File: src/rtl/kudu_perf_ctrl_if.sv
// Command and dump-stream port bundle for kudu_perf_ctrl.
// slave = the controller, master = the command issuer / dump consumer.
interface kudu_perf_ctrl_if #(
  parameter int NUM_EVT = 16,
  parameter int CNT_W   = 32
);
  localparam int IDX_W = (NUM_EVT > 1) ? $clog2(NUM_EVT) : 1;

  logic             cmd_valid_i;
  logic [1:0]       cmd_op_i;
  logic             cmd_ready_o;
  logic             dump_valid_o;
  logic             dump_ready_i;
  logic [IDX_W-1:0] dump_idx_o;
  logic [CNT_W-1:0] dump_data_o;
  logic             dump_ovf_o;
  logic             dump_last_o;

  modport slave (
    input  cmd_valid_i, cmd_op_i, dump_ready_i,
    output cmd_ready_o, dump_valid_o, dump_idx_o, dump_data_o, dump_ovf_o, dump_last_o
  );

  modport master (
    output cmd_valid_i, cmd_op_i, dump_ready_i,
    input  cmd_ready_o, dump_valid_o, dump_idx_o, dump_data_o, dump_ovf_o, dump_last_o
  );
endinterface

File: src/rtl/kudu_perf_ctrl.sv
// Performance-counter bank with start/stop/clear/dump command sequencing.
// Define KUDU_PERF_SAT_EN for saturating counters; default build wraps.
module kudu_perf_ctrl #(
  parameter int NUM_EVT = 16,
  parameter int CNT_W   = 32
) (
  input  logic                clk_i,
  input  logic                rst_ni,
  input  logic [NUM_EVT-1:0]  evt_i,
  kudu_perf_ctrl_if.slave     bus,
  output logic                running_o,
  output logic [NUM_EVT-1:0]  ovf_o
);
  localparam int IDX_W = (NUM_EVT > 1) ? $clog2(NUM_EVT) : 1;
  localparam logic [IDX_W-1:0] LAST_IDX = IDX_W'(NUM_EVT - 1);

  typedef enum logic {
    ST_IDLE,
    ST_DUMP
  } state_e;

  typedef enum logic [1:0] {
    OP_START = 2'd0,
    OP_STOP  = 2'd1,
    OP_CLEAR = 2'd2,
    OP_DUMP  = 2'd3
  } op_e;

  state_e                          state_q;
  logic                            run_q;
  logic                            cmd_ready_q;
  logic                            dump_valid_q;
  logic [IDX_W-1:0]                idx_q;
  logic [NUM_EVT-1:0][CNT_W-1:0]   cnt_q, cnt_inc, cnt_nxt;
  logic [NUM_EVT-1:0][CNT_W-1:0]   shd_q;
  logic [NUM_EVT-1:0]              ovf_q, ovf_inc, ovf_nxt;
  logic [NUM_EVT-1:0]              shd_ovf_q;
  logic                            cmd_fire;
  op_e                             op;

  // cmd_ready_q is only ever high in IDLE, so it doubles as the state qualifier.
  assign cmd_fire = bus.cmd_valid_i & cmd_ready_q;
  assign op       = op_e'(bus.cmd_op_i);

  always_comb begin
    cnt_inc = cnt_q;
    ovf_inc = ovf_q;
    for (int unsigned i = 0; i < NUM_EVT; i++) begin
      if (run_q && evt_i[i]) begin
        if (&cnt_q[i]) begin
          ovf_inc[i] = 1'b1;
`ifdef KUDU_PERF_SAT_EN
          cnt_inc[i] = cnt_q[i];
`else
          cnt_inc[i] = '0;
`endif
        end else begin
          cnt_inc[i] = cnt_q[i] + CNT_W'(1);
        end
      end
    end
  end

  // CLEAR discards any increment landing in its accept cycle.
  always_comb begin
    cnt_nxt = cnt_inc;
    ovf_nxt = ovf_inc;
    if (cmd_fire && op == OP_CLEAR) begin
      cnt_nxt = '0;
      ovf_nxt = '0;
    end
  end

  always_ff @(posedge clk_i or negedge rst_ni) begin
    if (!rst_ni) begin
      state_q      <= ST_IDLE;
      run_q        <= 1'b0;
      cmd_ready_q  <= 1'b1;
      dump_valid_q <= 1'b0;
      idx_q        <= '0;
      cnt_q        <= '0;
      ovf_q        <= '0;
      shd_q        <= '0;
      shd_ovf_q    <= '0;
    end else begin
      cnt_q <= cnt_nxt;
      ovf_q <= ovf_nxt;
      case (state_q)
        ST_IDLE: begin
          if (cmd_fire) begin
            case (op)
              OP_START: run_q <= 1'b1;
              OP_STOP:  run_q <= 1'b0;
              OP_DUMP: begin
                shd_q        <= cnt_inc;
                shd_ovf_q    <= ovf_inc;
                idx_q        <= '0;
                state_q      <= ST_DUMP;
                cmd_ready_q  <= 1'b0;
                dump_valid_q <= 1'b1;
              end
              default: ;
            endcase
          end
        end
        ST_DUMP: begin
          if (bus.dump_ready_i) begin
            if (idx_q == LAST_IDX) begin
              idx_q        <= '0;
              state_q      <= ST_IDLE;
              cmd_ready_q  <= 1'b1;
              dump_valid_q <= 1'b0;
            end else begin
              idx_q <= idx_q + IDX_W'(1);
            end
          end
        end
        default: begin
          state_q      <= ST_IDLE;
          cmd_ready_q  <= 1'b1;
          dump_valid_q <= 1'b0;
        end
      endcase
    end
  end

  assign bus.cmd_ready_o  = cmd_ready_q;
  assign bus.dump_valid_o = dump_valid_q;
  assign bus.dump_idx_o   = idx_q;
  assign bus.dump_data_o  = shd_q[idx_q];
  assign bus.dump_ovf_o   = shd_ovf_q[idx_q];
  assign bus.dump_last_o  = dump_valid_q & (idx_q == LAST_IDX);
  assign running_o        = run_q;
  assign ovf_o            = ovf_q;
endmodule

File: src/flat_wrapper.sv
// flat-port wrapper written by rule: the top's interface ports become plain ports
module kudu_perf_ctrl_flat 
#(
  parameter int NUM_EVT = 16,
  parameter int CNT_W   = 32
)
  (clk_i, rst_ni, evt_i, running_o, ovf_o, bus_cmd_valid_i, bus_cmd_op_i, bus_dump_ready_i, bus_cmd_ready_o, bus_dump_valid_o, bus_dump_idx_o, bus_dump_data_o, bus_dump_ovf_o, bus_dump_last_o);
  kudu_perf_ctrl_if #(.NUM_EVT(NUM_EVT), .CNT_W(CNT_W)) bus_i ();
  input  logic clk_i;
  input  logic rst_ni;
  input  logic [NUM_EVT-1:0] evt_i;
  output logic running_o;
  output logic [NUM_EVT-1:0] ovf_o;
  input wire logic [$bits(bus_i.cmd_valid_i)-1:0] bus_cmd_valid_i;
  input wire logic [$bits(bus_i.cmd_op_i)-1:0] bus_cmd_op_i;
  input wire logic [$bits(bus_i.dump_ready_i)-1:0] bus_dump_ready_i;
  output wire logic [$bits(bus_i.cmd_ready_o)-1:0] bus_cmd_ready_o;
  output wire logic [$bits(bus_i.dump_valid_o)-1:0] bus_dump_valid_o;
  output wire logic [$bits(bus_i.dump_idx_o)-1:0] bus_dump_idx_o;
  output wire logic [$bits(bus_i.dump_data_o)-1:0] bus_dump_data_o;
  output wire logic [$bits(bus_i.dump_ovf_o)-1:0] bus_dump_ovf_o;
  output wire logic [$bits(bus_i.dump_last_o)-1:0] bus_dump_last_o;
  assign bus_i.cmd_valid_i = bus_cmd_valid_i;
  assign bus_i.cmd_op_i = bus_cmd_op_i;
  assign bus_i.dump_ready_i = bus_dump_ready_i;
  assign bus_cmd_ready_o = bus_i.cmd_ready_o;
  assign bus_dump_valid_o = bus_i.dump_valid_o;
  assign bus_dump_idx_o = bus_i.dump_idx_o;
  assign bus_dump_data_o = bus_i.dump_data_o;
  assign bus_dump_ovf_o = bus_i.dump_ovf_o;
  assign bus_dump_last_o = bus_i.dump_last_o;
  kudu_perf_ctrl #(.NUM_EVT(NUM_EVT), .CNT_W(CNT_W)) u_core (.clk_i(clk_i), .rst_ni(rst_ni), .evt_i(evt_i), .bus(bus_i), .running_o(running_o), .ovf_o(ovf_o));
endmodule
File: config.mk
export PLATFORM = asap7
export DESIGN_NAME = kudu_perf_ctrl_flat
export DESIGN_NICKNAME = d
export VERILOG_FILES = /design/src/rtl/kudu_perf_ctrl_if.sv /design/src/rtl/kudu_perf_ctrl.sv /design/src/flat_wrapper.sv
export SDC_FILE = /design/constraint.sdc
export NUM_CORES = 2
export LEC_CHECK = 0
export ABC_AREA = 1
export ABC_CLOCK_PERIOD_IN_PS = 620
export BUFFER_PORTS_ARGS = -buffer_cell BUFx2_ASAP7_75t_R
export CAP_MARGIN = 20
export CORE_ASPECT_RATIO = 1.75
export CORE_MARGIN = 1.5
export CORE_UTILIZATION = 55
export CORNER = WC
export CTS_CLUSTER_DIAMETER = 40
export DETAILED_ROUTE_END_ITERATION = 8
export GPL_TIMING_DRIVEN = 0
export PLACE_DENSITY = 0.84
export SETUP_SLACK_MARGIN = 40.0
export SLEW_MARGIN = 40
export SYNTH_ARGS = -nofsm -noshare
export SYNTH_HDL_FRONTEND = slang
export SYNTH_SLANG_ARGS = --single-unit
File: constraint.sdc
# times in ps, capacitances in fF
create_clock -name clk_i -period 620 [get_ports clk_i]
set_input_delay 124 -clock clk_i [delete_from_list [all_inputs] [get_ports clk_i]]
set_output_delay 124 -clock clk_i [all_outputs]
set_load 2 [all_outputs]
==> parameters.txt <==
Parameter                              Value

Synth
  Arithmetic-cell share of the synthesized area counting full adders, half adders and majority gates    0%
  Simple-Gate Fraction of Synth Area    28.7%
  Synth top area cells    DFFASRHQNx1 (43%), NOR2x1 (13%), AOI21x1 (5.8%), NAND2x1 (5.4%), XOR2x2 (5.2%)
  Count of yosys warnings during synthesis    1
  Top cells by instance count after synthesis    NOR2x1 (1393), DFFASRHQNx1 (1064), INVx1 (583)
  Asr flop ratio synth    100%
  Dominant combinational cell family by area after synthesis    simple AND/OR/NAND/NOR gates
  Cell area after synthesis    927 um^2
  Xor/xnor cell area share of the yosys netlist    7.37%
  Gate count after technology mapping    6583
  Cell type with the highest aggregate area in the netlist    DFFASRHQNx1
  Dominant cell by count in the synthesized netlist    NOR2x1
  Post-synthesis compound-gate area fraction    between 15 and 20%
  Fraction of the yosys area taken by sequential cells    a little over two fifths
  Number of synthesized register bits    1064
  Fraction of synthesized cell area taken by the top area cell type    roughly 43%
  Average size of a mapped cell    roughly 0.14 um^2
  Number of distinct library cell variants in the gate-level netlist after synthesis    47
  Main flop type after synthesis    DFFASRHQNx1

Outcome
  Violated checks    negative setup slack
  Status    finished with violations

Placed design
  Placed Cells    8257
  Detailed-placement wirelength estimate    22.2 mm
  Routability congestion estimate    ~0.75
  I/O Buffers    78
  Placement Cell Area    roughly 0.001 mm^2
  Post-placement worst setup slack    -56.4 ps

Pwr
  Logic pwr share    10.9%
  Clock share of power    44.1%
  Net switching share of the total power    27.6%
  Worst VDD drop    3330 uV
  Total net switching power    0.000817 W
  Cell Pwr Density    2840 mW/mm^2
  Sequential fraction of design power    a little under half
  Total leakage power    11600 nW
  Cell Int Power    ~0.0021 W

Routing
  Drt total wl    27.2 mm
  Via/cell ratio    7.84
  DRT iter0 DRCs    1600
  Via count    65600
  First-pass iteration count of the detailed router    5
  Detailed-route DRC error count    0
  Routed wire length per instance    3.25 um
  Remaining antenna violation count    0

Worst setup path
  Critical setup path kind    flop to output pin
  Max FO, Critical Path    10
  Startpoint kind of the worst setup timing path    flop
  Worst-path cell with the longest stage delay    DFFASRHQNx1
  CP arrival    614 ps
  CP Buf/Inv Count    3
  CP top delay family    buffers and inverters
  Critical path, cell by cell    BUFx3 > BUFx2 > AO21x1 > AOI211x1 > AO21x1 > OAI21x1 > BUFx2
  Required time at the worst-slack endpoint    496 ps
  Crit. End Element    output pin
  Longest individual stage delay on the worst path    120 ps
  Worst R2R Setup Slack    41 ps

Final layout
  Count of antenna diodes in the layout    0
  Post-layout net count    ~7900
  Final standard cell area without fillers    0.00104 mm^2
  Fin cells    approximately 8400
  Utilization after layout    62.2%
  Area growth from synthesis to final layout    12.3%
  Layout cell share with drive strength beyond 1    20.9%

CTS
  Clock Latency Late Sink    135 ps
  Total number of H-tree levels    2
  Register clock-pin slew on the reported worst setup and hold paths    between 20 and 30 ps
  Clock tree root driver cell    BUFx16f
  Clock sink count    ~1100
  TritonCTS clock tree    built
  Number of CTS-inserted buffers    52
  CTS Buffer Depth    3

Floorplan
  Die width    roughly 34 um
  Cell Rows    200
  Floorplan die area    around 0.002 mm^2
  I/O pin cnt    79
  Core ar.    0.00167 mm^2
  Effective utilization at floorplan    55.4%
  Vert. Die Dim    roughly 57 um

GRT
  Wire length of the first global-routing pass    37.7 mm
  Largest net degree at the start of global routing    47
  GRT Total Usage    16.3%
  Via count of the first global-routing pass    58600
  Global route overflow    0

STA
  Period minus WS final    ~740 ps
  Worst slew margin relative to its limit    approximately two fifths
  Maximum clock rate    1350 MHz
  Transition time at the pin with the least slew margin    around 190 ps
  Ratio of final minimum period to clock period    119%
  Clk_skew    18.5 ps
  Final Max Slew Viols    0
  Minimum setup slack in the final design    -118 ps
  Final Hold Fails    0
  RSZ-0062 raised after global routing    true
  Number of endpoints failing setup at the final stage    34

Job
  Max Cap Violations    0

Hold path
  Type of the most critical hold path    input pin to async pin
-- layer usage --
metal	GRT usage, %	up-vias	routed length [um]
M5	9.94	116	2750
M4	4.03	999	3530
M1	-	22300	-
M7	0	-	0
M2	28.2	36400	6270
M6	0	0	111
M3	37.0	5846	14600
-- cell type report --
| class | count | area, um^2 |
|---|---|---|
| clock buffers | 69 | 25.3 |
| plain buffers | 279 | 24.9 |
| inverters | 596 | 26.4 |
| well taps | 501 | 14.6 |
| fillers | 7989 | 632 |
| repair buffers | 134 | 19.0 |
| tie cells | 1064 | 46.5 |
| multi-input cells | 4643 | 478 |
| clock inverters | 24 | 3.46 |
| flip-flops and latches | 1064 | 403 |
-- path summary, 6_finish.rpt --
kind / start / to / depth (start not counted)
max: u_core.bus.dump_idx_o[2] / bus_dump_data_o[12] / 7
min: rst_ni / u_core.cnt_q[15] / 2
max reg2reg: u_core.running_o / u_core.cnt_q[94] / 10
min reg2reg: u_core.shd_q[91] / u_core.shd_q[91] / 1
max in group asynchronous: rst_ni / u_core.cnt_q[468] / 9
min in group clk_i: bus_cmd_op_i[0] / u_core.running_o / 3
-- power groups by stage --
stage               registers, W  clock network, W  logic [W]
finish                   0.00133           0.00130   0.000323
global route             0.00133           0.00134   0.000336
CTS                      0.00133           0.00129   0.000315
detailed placement       0.00136                 0   0.000314
global placement         0.00145                 0   0.000294
floorplan                0.00136                 0   0.000237
-- cell usage in the layout (no fill, tap or decap), types with 107 or more instances in the layout --
| cell | synthesis | final |
|---|---|---|
| TIEHIx1 | 1 | 1064 |
| AND2x2 | 498 | 497 |
| XNOR2x2 | 124 | 124 |
| AO21x1 | 486 | 476 |
| DFFASRHQNx1 | 1064 | 1064 |
| INVx1 | 583 | 577 |
| AOI21x1 | 462 | 462 |
| AND3x1 | 218 | 217 |
| XOR2x2 | 298 | 298 |
| OA21x2 | 107 | 107 |
| BUFx2 | 259 | 270 |
| OAI21x1 | 116 | 116 |
| NAND2x1 | 570 | 568 |
| NOR2x1 | 1393 | 1387 |
-- worst reg2reg max path: stages, from the launching register on --
cell,delay (ps)
DFFASRHQNx1,95
BUFx12,55
BUFx16f,61
NOR2x2,97
NAND2x2,61
INVx2,25
NAND3x1,33
INVx1,17
AND2x2,32
XOR2x2,51
NOR2x1,20
-- stage by stage --
step           power (W)  hold slack, ps  TNS [ps]
2_1_floorplan    0.00160            78.8         0
3_3_place_gp     0.00174            83.8  -3069350
3_5_place_dp     0.00168            83.9     -1811
4_1_cts          0.00294          0.0345     -3309
5_1_grt          0.00301            2.44     -3598
6_report         0.00296            12.3     -3357
-- registers in the layout, summed over array words and instances, names as in the netlist --
| register | count |
|---|---|
| u_core.cnt_q | 512 |
| u_core.shd_q | 512 |
| u_core.ovf_o | 16 |
| u_core.shd_ovf_q | 16 |
| u_core.bus.dump_idx_o | 4 |
| u_core.bus.cmd_ready_o | 1 |
| u_core.bus.dump_valid_o | 1 |
| u_core.running_o | 1 |
| u_core.state_q | 1 |
-- timing repair --
action	CTS	global route
hold buffers	1	0
hold endpoints to repair	6	0
pin swaps	24	19
gates resized for setup	186	29
setup buffers	13	10
endpoints found under the setup margin	82	58
-- cells by family after synthesis --
family,count (synthesis)
flops,1064
buf+inv,875
xor+xnor,426
compound gates,1310
other cells,1
simple gates,2907
No activity file was read; power rests on OpenSTA's default activity.
